===== config.mk =====
export PLATFORM = ihp-sg13g2
export DESIGN_NAME = ascon_arbiter
export DESIGN_NICKNAME = d
export VERILOG_FILES = /design/src/rtl/ascon_arbiter.sv
export SDC_FILE = /design/constraint.sdc
export NUM_CORES = 1
export LEC_CHECK = 0
export ABC_AREA = 1
export BUFFER_PORTS_ARGS = -buffer_cell sg13g2_buf_2
export CAP_MARGIN = 25
export CORE_UTILIZATION = 36
export CTS_BUF_LIST = sg13g2_buf_8
export DETAILED_ROUTE_END_ITERATION = 16
export GPL_ROUTABILITY_DRIVEN = 0
export PLACE_DENSITY = 0.84
export SETUP_SLACK_MARGIN = 0.5
export SYNTH_ARGS = -nofsm -noshare
export SYNTH_HDL_FRONTEND = slang
export SYNTH_SLANG_ARGS = --single-unit

===== constraint.sdc =====
create_clock -name clk -period 1.2 [get_ports clk]
set_input_delay 0.24 -clock clk [delete_from_list [all_inputs] [get_ports clk]]
set_output_delay 0.24 -clock clk [all_outputs]
set_load 0.03 [all_outputs]

===== src/rtl/ascon_arbiter.sv =====
// Round-robin arbiter sharing one ascon_core between NREQ requesters for whole operations.
// Mode and data-type fields are 4 bits wide, matching the core's e_mode / e_data_type encodings.
module ascon_arbiter #(
    parameter int unsigned NREQ = 2,
    parameter int unsigned CCW  = 32
) (
    input  logic                          clk,
    input  logic                          rst_n,

    input  logic [NREQ-1:0]               req_i,
    input  logic [NREQ-1:0][3:0]          req_mode_i,
    input  logic [NREQ-1:0][CCW-1:0]      req_key_i,
    input  logic [NREQ-1:0]               req_key_valid_i,
    output logic [NREQ-1:0]               req_key_ready_o,
    input  logic [NREQ-1:0][CCW-1:0]      req_bdi_i,
    input  logic [NREQ-1:0][CCW/8-1:0]    req_bdi_valid_i,
    input  logic [NREQ-1:0][3:0]          req_bdi_type_i,
    input  logic [NREQ-1:0]               req_bdi_eot_i,
    input  logic [NREQ-1:0]               req_bdi_eoi_i,
    output logic [NREQ-1:0]               req_bdi_ready_o,
    output logic [CCW-1:0]                req_bdo_o,
    output logic [3:0]                    req_bdo_type_o,
    output logic                          req_bdo_eot_o,
    output logic [NREQ-1:0]               req_bdo_valid_o,
    input  logic [NREQ-1:0]               req_bdo_ready_i,
    input  logic [NREQ-1:0]               req_bdo_eoo_i,

    output logic [NREQ-1:0]               gnt_o,
    output logic [NREQ-1:0]               done_o,
    output logic                          auth_o,
    output logic [NREQ-1:0]               auth_valid_o,

    input  logic                          cfg_upd_i,
    input  logic [20:0]                   cfg_data_i,
    output logic                          cfg_ack_o,

    output logic [3:0]                    core_mode_o,
    output logic [CCW-1:0]                core_key_o,
    output logic                          core_key_valid_o,
    output logic [CCW-1:0]                core_bdi_o,
    output logic [CCW/8-1:0]              core_bdi_valid_o,
    output logic [3:0]                    core_bdi_type_o,
    output logic                          core_bdi_eot_o,
    output logic                          core_bdi_eoi_o,
    output logic                          core_bdo_ready_o,
    output logic                          core_bdo_eoo_o,
    input  logic                          core_key_ready_i,
    input  logic                          core_bdi_ready_i,
    input  logic [CCW-1:0]                core_bdo_i,
    input  logic                          core_bdo_valid_i,
    input  logic [3:0]                    core_bdo_type_i,
    input  logic                          core_bdo_eot_i,
    input  logic                          core_auth_i,
    input  logic                          core_auth_valid_i,
    input  logic                          core_done_i,
    output logic                          core_upd_sbox_o,
    output logic [20:0]                   core_sbox_data_o
);

    localparam int unsigned IdxW = (NREQ > 1) ? $clog2(NREQ) : 1;

    typedef enum logic [2:0] {
        StIdle,
        StCfg,
        StStart,
        StBusy,
        StRelease
    } state_e;

    state_e            state_q;
    logic [NREQ-1:0]   gnt_q;
    logic [IdxW-1:0]   gidx_q;
    logic [IdxW-1:0]   rr_q;
    logic [3:0]        mode_q;
    logic [NREQ-1:0]   done_q;
    logic [NREQ-1:0]   auth_valid_q;
    logic              auth_q;
    logic              auth_prev_q;
    logic              cfg_ack_q;
    logic              upd_q;
    logic [20:0]       sbox_q;

    logic [NREQ-1:0]   elig;
    logic              pick_valid;
    logic [IdxW-1:0]   pick_idx;
    logic              route;

    // M_NONE requests are never eligible for a grant.
    always_comb begin
        for (int i = 0; i < NREQ; i++) begin
            elig[i] = req_i[i] && (req_mode_i[i] != 4'd0);
        end
    end

    always_comb begin
        pick_valid = 1'b0;
        pick_idx   = '0;
        for (int k = 0; k < NREQ; k++) begin
            int unsigned j;
            j = (int'(rr_q) + k) % NREQ;
            if (!pick_valid && elig[j]) begin
                pick_valid = 1'b1;
                pick_idx   = IdxW'(j);
            end
        end
    end

    assign route = (state_q == StStart) || (state_q == StBusy);

    always_comb begin
        core_key_o       = req_key_i[gidx_q];
        core_key_valid_o = route & req_key_valid_i[gidx_q];
        core_bdi_o       = req_bdi_i[gidx_q];
        core_bdi_valid_o = route ? req_bdi_valid_i[gidx_q] : '0;
        core_bdi_type_o  = req_bdi_type_i[gidx_q];
        core_bdi_eot_o   = route & req_bdi_eot_i[gidx_q];
        core_bdi_eoi_o   = route & req_bdi_eoi_i[gidx_q];
        core_bdo_ready_o = route & req_bdo_ready_i[gidx_q];
        core_bdo_eoo_o   = route & req_bdo_eoo_i[gidx_q];
        req_key_ready_o  = route ? (gnt_q & {NREQ{core_key_ready_i}}) : '0;
        req_bdi_ready_o  = route ? (gnt_q & {NREQ{core_bdi_ready_i}}) : '0;
        req_bdo_valid_o  = route ? (gnt_q & {NREQ{core_bdo_valid_i}}) : '0;
    end

    assign req_bdo_o        = core_bdo_i;
    assign req_bdo_type_o   = core_bdo_type_i;
    assign req_bdo_eot_o    = core_bdo_eot_i;
    assign gnt_o            = gnt_q;
    assign done_o           = done_q;
    assign auth_o           = auth_q;
    assign auth_valid_o     = auth_valid_q;
    assign cfg_ack_o        = cfg_ack_q;
    assign core_mode_o      = mode_q;
    assign core_upd_sbox_o  = upd_q;
    assign core_sbox_data_o = sbox_q;

    always_ff @(posedge clk or negedge rst_n) begin
        if (!rst_n) begin
            state_q      <= StIdle;
            gnt_q        <= '0;
            gidx_q       <= '0;
            rr_q         <= '0;
            mode_q       <= '0;
            done_q       <= '0;
            auth_valid_q <= '0;
            auth_q       <= 1'b0;
            auth_prev_q  <= 1'b0;
            cfg_ack_q    <= 1'b0;
            upd_q        <= 1'b0;
            sbox_q       <= '0;
        end else begin
            auth_valid_q <= '0;
            cfg_ack_q    <= 1'b0;
            upd_q        <= 1'b0;
            auth_prev_q  <= core_auth_valid_i;
            unique case (state_q)
                StIdle: begin
                    // A pending S-box update wins over new operations.
                    if (cfg_upd_i) begin
                        upd_q     <= 1'b1;
                        cfg_ack_q <= 1'b1;
                        sbox_q    <= cfg_data_i;
                        state_q   <= StCfg;
                    end else if (pick_valid) begin
                        gidx_q  <= pick_idx;
                        gnt_q   <= {{(NREQ-1){1'b0}}, 1'b1} << pick_idx;
                        mode_q  <= req_mode_i[pick_idx];
                        state_q <= StStart;
                    end
                end
                StCfg: begin
                    state_q <= StIdle;
                end
                StStart: begin
                    mode_q  <= '0;
                    state_q <= StBusy;
                end
                StBusy: begin
                    if (core_auth_valid_i && !auth_prev_q) begin
                        auth_valid_q <= gnt_q;
                        auth_q       <= core_auth_i;
                    end
                    if (core_done_i) begin
                        done_q  <= gnt_q;
                        state_q <= StRelease;
                    end
                end
                StRelease: begin
                    done_q  <= '0;
                    gnt_q   <= '0;
                    rr_q    <= (gidx_q == IdxW'(NREQ - 1)) ? '0 : gidx_q + 1'b1;
                    state_q <= StIdle;
                end
                default: begin
                    state_q <= StIdle;
                end
            endcase
        end
    end

endmodule


==> qor.yml, run 1 <==
cts-buffers-inserted: 9
synthCells: 299
grt_antenna_before_repair: 0
synth.most_common_cell: "mux2_1"
io_buffers: 310
cp.required_ps: 960
drv_slew: 0
hold_slack_ps: 163.2
period_share_pct: 97.37
ys_seq_elements: 39
outcome: "completed"
dp_cells: 587
drive_above_1_share_pct: 78.29
synthMuxAreaShare_pct: 33.47
htreeDepth: 3
synthXorXnorAreaFrac_pct: 0
grt_max_degree: 9
root_buffer: "buf_8"
clock-skew-final_ps: 3.344
pin_count: 385
routed_via_density: 5.936
setup_tns_ps: 0
synth-simple-area-share_pct: 10.04
dp_hpwl_um: 18390
diodes: 0
crit_type: "reg -> out"
ys_seq_area_share_pct: 39.03
setup_viol: 0
synth.avg_cell_area_sq_um: 16.37
clk_pin_slew_ps: 30
cts_sinks: 39
cp_slowest_cell: "dfrbpq_2"
grt_pass1_wl_um: 34550
nFillCells: 445
grt-ovfl-total: 0
relSlewSlack_pct: 91.20
wl_metal4_um: 2078
route.detailed.drc: 0
coreArea_sq_um: 13170
post-place-ws_ps: 117.3
synth_common_cells: "mux2_1, buf_1, dfrbpq_1"
synthDistinctLibCells: 20
synth_nets: 530
final_cell_count_no_fill: 645
grt_pass1_vias: 3685
endpoint_kind: "output pin"
die_area_sq_um: 22990
drtIter0Drc: 253
synth_compound_area_share_pct: 5.300
syn-cell-area_sq_um: 4895
synth_top_area_share_pct: 39.03
rsz0062_at_grt: "true"
postCtsHoldBufs: 0
utilization_pct: 79.15
drt_wl_total_um: 26190
cts_tree: "done"
synth_area_leaders: "dfrbpq_1, mux2_1, buf_1, inv_1, nand2_1"
area_delta_synth_final_pct: 113.0
critPathLaunchType: "flip-flop"
avgRoutedWirePerCell_um: 40.60
cp_data_arrival_time_ps: 930
post_dp_cell_area_sq_um: 7900
fp-row-count: 30
clk_path_buf_depth: 2
pwr_density_cell_nw_per_um2: 1040
crit_fanout: 7
drv_fanout: 0
fin_ws_ps: 31.58
start_util_pct: 37.16
yosysTopAreaCell: "dfrbpq_1"
design_area_sq_um: 10430
max_cap_viol_count: 0
vdd_ir_drop_max_mv: 13.54
track_usage_pct: 14.10
synth_comb_area_leader: "multiplexers"
clock_latency_ps: 170
tapCellCount: 0
worstPathCellList: "buf_8 > buf_2 > mux2_2 > buf_4"
final_nets: 873
wl_metal2_um: 12880
max_slew.worst_pin.slew_ps: 220.7
synth-main-ff-cell: "dfrbpq_1"
wl_metal3_um: 11200
max_freq_mhz: 855.9
period_needed_ps: 1168
cp_slowest_stage_delay_ps: 250
dr.pass1.iters: 6
die_h_um: 151.6
design_power_total_mw: 10.84
p_leak_nw: 331.8
vias: 3829
finalHoldViolCount: 0
dieWidth_um: 151.6
hold_class: "in -> reg"
drtAntennaViolNets: 0
ys.warnings.count: 1
==> flip-flops by register name, summed over array words and instances, names as in the netlist, 2 cells and up <==
| signal | count |
|---|---|
| core_sbox_data_o | 21 |
| core_mode_o | 4 |
| gnt_o | 2 |
| done_o | 2 |
| auth_valid_o | 2 |
| state_q | 3 |
==> cell families after synthesis <==
| family | count (synthesis) |
|---|---|
| multiplexers | 90 |
| buffers and inverters | 84 |
| AND/OR/NAND/NOR | 58 |
| flip-flops | 39 |
| AO/OA/AOI/OAI | 28 |
==> metal layers <==
metal / GRT usage [%] / vias up / share of wire, %
Metal5: 0 / - / 0.11
Metal4: 1.972 / 8 / 7.9
Metal3: 21.36 / 257 / 43
Metal2: 34.98 / 1882 / 49
Metal1: - / 1682 / -
==> worst paths after layout <==
check                      slack, ps              startpoint  depth (start not counted)                                to
min in group asynchronous        310                   rst_n                          1  core_sbox_data_o[11]$_DFFE_PN0P_
max in group asynchronous        600                   rst_n                          2   core_sbox_data_o[5]$_DFFE_PN0P_
min                              160       core_auth_valid_i                          1             auth_prev_q$_DFF_PN0_
max reg2reg                      130  state_q[1]$_DFFE_PN0P_                          9        core_mode_o[2]$_DFFE_PN0P_
min reg2reg                      300        rr_q$_DFFE_PN0P_                          2                  rr_q$_DFFE_PN0P_
max                               30      gidx_q$_DFFE_PN0P_                          4                    core_key_o[12]
==> layout make-up <==
| class | instances | area (sq um) | area share (%) |
|---|---|---|---|
| Multi-Input combinational cell | 176 | 2671 | 25.62 |
| Sequential cell | 39 | 1974 | 18.94 |
| Inverter | 34 | 214.1 | 2.054 |
| Clock buffer | 9 | 212.3 | 2.036 |
| Timing Repair Buffer | 382 | 5327 | 51.10 |
| Clock inverter | 5 | 27.22 | 0.2611 |
==> timing repair <==
| item | in CTS | in global routing |
|---|---|---|
| setup endpoints to repair | 152 | 155 |
| resized for setup | 252 | 30 |
| pin swaps | 16 | 5 |
| setup buffers | 25 | 19 |
==> critical path: cells and delay by family (launching register included) <==
family	cells	cell delay (ps)
multiplexers	1	190
buffers and inverters	3	320
flip-flops	1	250
==> power by group <==
| group | total [mW] | switching, mW | internal (mW) |
|---|---|---|---|
| clock network | 0.919 | 0.356 | 0.563 |
| logic | 6.94 | 2.89 | 4.06 |
| registers | 2.98 | 0.356 | 2.62 |
| total | 10.8 | 3.60 | 7.24 |
==> layout by cell type (no fill, tap or decap) <==
master,synthesis,final
a21oi_2,1,10
buf_1,44,42
buf_16,0,10
buf_2,3,214
buf_4,1,12
buf_8,2,113
dfrbpq_1,39,4
dfrbpq_2,0,35
inv_1,33,31
inv_2,1,6
inv_4,0,1
inv_8,0,1
mux2_1,87,19
mux2_2,3,71
nand2_1,24,13
nand2_2,2,13
nand2b_1,2,2
nand3_1,9,9
nor2_1,9,2
nor2_2,4,11
nor3_2,2,8
o21ai_1,18,18
Note: power is estimated with default switching activity, not from simulation.
==> run 2: changes to the inputs <==
- ABC_AREA: 1 -> not set
- REMOVE_ABC_BUFFERS: not set -> 1
- clock period: 1.2 -> 1.3 ns (I/O delays scaled with it)
==> qor.yml, run 2 <==
outcome: "completed"
dr.pass1.iters: 4
metal2_usage_pct: 37.59
min_from: "core_auth_valid_i"
drv_fanout: 0
root_buffer: "buf_8"
cts-buffers-inserted: 9
final_cell_count_no_fill: 621
max_slew.worst_pin.slew_ps: 249.3
setup_viol: 0
vdd_ir_drop_max_mv: 9.690
cp_slowest_cell: "dfrbpq_2"
grt_pass1_vias: 3402
p_leak_nw: 356.9
nFillCells: 588
clk_path_buf_depth: 2
yosysTopAreaCell: "dfrbpq_1"
area_delta_synth_final_pct: 86.43
layout_commonest_cell: "buf_2"
synth_area_leaders: "dfrbpq_1, mux2_1, buf_1, nand2_1, a21oi_1"
drv_slew: 0
crit_type: "reg -> out"
largest_reg_flops: 21
diodes: 0
final_nets: 853
r2r-end: "core_mode_o[2]$_DFFE_PN0P_"
rsz0062_at_grt: "true"
drt_wl_total_um: 26830
period_needed_ps: 1163
cts_tree: "done"
cp.required_ps: 1040
design_power_total_mw: 8.876
synth_top_area_share_pct: 38.61
tapCellCount: 0
finalHoldViolCount: 0
io_buffers: 310
holdPathEnd: "auth_prev_q$_DFF_PN0_"
drtAntennaViolNets: 0
multi_input_area_sq_um: 2624
htreeDepth: 3
dp_cells: 576
max_freq_mhz: 860.2
post_dp_cell_area_sq_um: 7611
drive_above_1_share_pct: 61.84
grt_antenna_before_repair: 0
grt_max_degree: 9
post-place-ws_ps: 35.93
coreArea_sq_um: 13230
synthCells: 289
grt_use_metal4_pct: 0.2946
pin_count: 385
top_usage_layer: "Metal2"
design_area_sq_um: 9224
dieWidth_um: 152.2
synthDistinctLibCells: 23
synth.avg_cell_area_sq_um: 17.12
regArea_sq_um: 1921
dp_hpwl_um: 22910
crit_fanout: 8
postCtsHoldBufs: 0
routed_via_density: 5.731
ys_seq_elements: 39
min_path_cells: 1
hold_class: "in -> reg"
syn-cell-area_sq_um: 4948
route.detailed.drc: 0
grt_pass1_wl_um: 34970
rr_worst_depth: 6
vias: 3559
ys.warnings.count: 1
cp_slowest_stage_delay_ps: 200
cts_sinks: 39
clock-skew-final_ps: 2.191
pwr_density_cell_nw_per_um2: 962.3
fp-row-count: 30
die_area_sq_um: 23180
r2r_slack_ps: 270
synth_common_cells: "mux2_1, buf_1, dfrbpq_1"
clk_pin_slew_ps: 30
die_h_um: 152.2
clock_latency_ps: 170
start_util_pct: 37.41
critPathLaunchType: "flip-flop"
cp_data_arrival_time_ps: 900
synth-main-ff-cell: "dfrbpq_1"
drtIter0Drc: 200
synth.most_common_cell: "mux2_1"
grt-ovfl-total: 0
max_cap_viol_count: 0
period_share_pct: 89.43
endpoint_kind: "output pin"
ys_seq_area_share_pct: 38.61
r2r-start: "state_q[1]$_DFFE_PN0P_"
avgRoutedWirePerCell_um: 43.21
relSlewSlack_pct: 90.06
track_usage_pct: 14.67
fin_ws_ps: 137.4
worstPathCellList: "buf_8 > buf_16 > buf_16 > nand2b_1 > a21oi_2 > buf_8"
grt.metal3_usage_pct: 22.66
final_cell_mix: "buf_2, mux2_1, buf_4"
-- run 2: stage by stage --
| step | setup TNS (ps) | hold WS [ps] | utilization (%) |
|---|---|---|---|
| after global routing | 0 | 174.8 | 69.74 |
| after floorplan | -51400 | 262.6 | - |
| after CTS | 0 | 183.0 | 67.94 |
| after global placement | 0 | 281.3 | 57.54 |
| final | 0 | 187.0 | 69.74 |
| after detailed placement | 0 | 296.8 | 57.54 |
-- run 2: worst max-delay path by stage --
stage | to | cells after the start | start | slack [ps]
floorplan | core_bdi_eoi_o | 2 | gidx_q$_DFFE_PN0P_ | -690
global placement | core_mode_o[1]$_DFFE_PN0P_ | 6 | req_mode_i[0] | 60
detailed placement | core_mode_o[2]$_DFFE_PN0P_ | 6 | req_mode_i[0] | 40
CTS | core_bdi_valid_o[1] | 6 | gidx_q$_DFFE_PN0P_ | 130
global route | core_bdi_valid_o[1] | 6 | gidx_q$_DFFE_PN0P_ | 80
finish | core_bdi_valid_o[1] | 6 | gidx_q$_DFFE_PN0P_ | 140
-- run 2: kinds of logic (layout without fill, tap and decap cells) --
logic type             count (synthesis)  after routing  synth area share (%)
AOI/OAI and AO/OA                     26             26                 5.133
buffers and inverters                 66            398                 9.791
DFF                                   39             39                 38.61
muxes                                 95             95                 34.84
and+or+nand+nor                       63             63                 11.62
-- run 2: critical path: cells and delay by family (launching register included) --
family | cells | cell delay, ps
compound gates | 1 | 90
buf+inv | 4 | 350
flops | 1 | 200
simple gates | 1 | 100
-- run 2: per-layer routing --
layer   routed length [um]  vias to the layer above
Metal5                   0                        -
Metal4                1083                        0
Metal3               11720                      174
Metal2               14030                     1723
Metal1                   -                     1662
-- run 2: what timing repair did --
item | CTS | global route
endpoints found under the setup margin | 121 | 125
setup buffers | 26 | 9
gates resized for setup | 152 | 33
pin swaps | 18 | 13
-- run 2: cell type report --
cell class / instances / area share (%)
Clock buffer: 9 / 2.301
Sequential cell: 39 / 20.83
Timing Repair Buffer: 376 / 47.66
Inverter: 12 / 0.7081
Clock inverter: 1 / 0.05901
Multi-Input combinational cell: 184 / 28.44
-- run 2: power by group --
| group | switching, mW | internal [mW] | total [mW] |
|---|---|---|---|
| Clock | 0.303 | 0.510 | 0.813 |
| Combinational | 2.58 | 2.89 | 5.47 |
| Sequential | 0.231 | 2.37 | 2.60 |
| Total | 3.11 | 5.76 | 8.88 |
==> run 3: changes to the inputs <==
- CELL_PAD_IN_SITES_DETAIL_PLACEMENT: not set -> 1
- CELL_PAD_IN_SITES_GLOBAL_PLACEMENT: not set -> 1
- CORE_UTILIZATION: 36 -> 24
- PLACE_DENSITY: 0.84 -> not set
- PLACE_DENSITY_LB_ADDON: not set -> 0.1
==> qor.yml, run 3 (synthesized netlist as in run 2, its figures left out) <==
max_freq_mhz: 848.8
drtIter0Drc: 146
tapCellCount: 0
vdd_ir_drop_max_mv: 15.03
route.detailed.drc: 0
dr.pass1.iters: 4
grt_pass1_vias: 3640
rsz0062_at_grt: "true"
clock-skew-final_ps: 2.152
cp.required_ps: 1040
cts-buffers-inserted: 9
pin_count: 385
die_h_um: 178.6
dp_hpwl_um: 22570
track_usage_pct: 10.24
crit_type: "reg -> out"
coreArea_sq_um: 20010
io_buffers: 310
relSlewSlack_pct: 90.14
worstPathCellList: "buf_8 > buf_8 > buf_8 > mux2_1 > buf_4"
pwr_density_cell_nw_per_um2: 978.2
rr_worst_depth: 6
diodes: 0
drv_slew: 0
final_cell_mix: "buf_2, mux2_1, buf_8, buf_4, dfrbpq_1"
drive_above_1_share_pct: 63.58
path_delay_family: "buffers and inverters"
drt_wl_total_um: 25950
cp_data_arrival_time_ps: 920
die_area_sq_um: 31890
cts_tree: "done"
grt_antenna_before_repair: 0
clock_latency_ps: 170
drv_fanout: 0
htreeDepth: 3
grt-ovfl-total: 0
area_delta_synth_final_pct: 96.92
postCtsHoldBufs: 0
final_nets: 858
p_leak_nw: 688.0
grt_max_degree: 9
fp-row-count: 37
crit_buf_inv: 4
layout_commonest_cell: "buf_2"
setup_viol: 0
max_cap_viol_count: 0
finalHoldViolCount: 0
largest_reg_flops: 21
max_slew.worst_pin.slew_ps: 247.2
cp.depth: 5
min_path_cells: 1
cts_sinks: 39
hold_class: "in -> reg"
period_share_pct: 90.62
routed_via_density: 5.399
setup_tns_ps: 0
clk_path_buf_depth: 2
dp_cells: 579
start_util_pct: 24.73
outcome: "completed"
cp_slowest_stage_delay_ps: 210
crit_fanout: 7
cpMostUsedCell: "buf_8"
vias: 3380
final_cell_count_no_fill: 626
endpoint_kind: "output pin"
dieWidth_um: 178.6
cp_slowest_cell: "dfrbpq_2"
critPathLaunchType: "flip-flop"
grt_pass1_wl_um: 33870
root_buffer: "buf_8"
drtAntennaViolNets: 0
avgRoutedWirePerCell_um: 41.45
clk_pin_slew_ps: 30
period_needed_ps: 1178
## run 3: cell count changes in the layout (fill, tap and decap cells not counted), sizes merged
| cell | before | now |
|---|---|---|
| buf | 385 | 390 |
## run 3: path summary, 6_finish.rpt
kind	from	slack (ps)	end
setup / recovery	gidx_q$_DFFE_PN0P_	120	core_key_o[24]
hold / removal	core_auth_valid_i	190	auth_prev_q$_DFF_PN0_
min in group asynchronous	rst_n	350	core_sbox_data_o[9]$_DFFE_PN0P_
setup reg to reg	state_q[1]$_DFFE_PN0P_	250	core_sbox_data_o[1]$_DFFE_PN0P_
max in group asynchronous	rst_n	610	core_sbox_data_o[18]$_DFFE_PN0P_
hold reg to reg	core_mode_o[1]$_DFFE_PN0P_	290	core_mode_o[1]$_DFFE_PN0P_
## run 3: timing repair
action / in CTS / in global routing
setup buffers: 21 / 16
pin swaps: 14 / 17
resized for setup: 151 / 49
endpoints found under the setup margin: 121 / 125
## run 3: through the flow
step | power [mW] | instance area (sq um) | hold WS [ps] | utilization, % | setup slack (ps)
2_1_floorplan | 5.313 | 4529 | 262.6 | - | -685.3
3_3_place_gp | 7.018 | 7807 | 286.0 | 39.03 | 64.17
3_5_place_dp | 7.040 | 7807 | 290.2 | 39.03 | 41.15
4_1_cts | 8.986 | 9223 | 179.6 | 46.10 | 111.5
5_1_grt | 9.939 | 9743 | 177.8 | 48.70 | 57.23
6_report | 9.530 | 9743 | 185.4 | 48.70 | 121.9
## run 3: where the power goes
group          switching [mW]  internal [mW]
Sequential              0.247           2.36
Combinational            2.69           3.41
Clock                   0.307          0.510
## run 3: layout make-up
type	count	area, sq um
flip-flops and latches	39	1920
clock buffers	9	212.3
clock inverters	1	5.443
fillers	1366	10260
inverters	12	67.13
repair buffers	381	4863
multi-input cells	184	2676
## run 3: layer usage
metal	vias to the layer above	global-route usage [%]	wire length [um]
Metal3	46	16.93	12020
Metal2	1641	23.32	12860
Metal1	1679	-	-
Metal4	14	0	158
Metal5	-	1.161	904
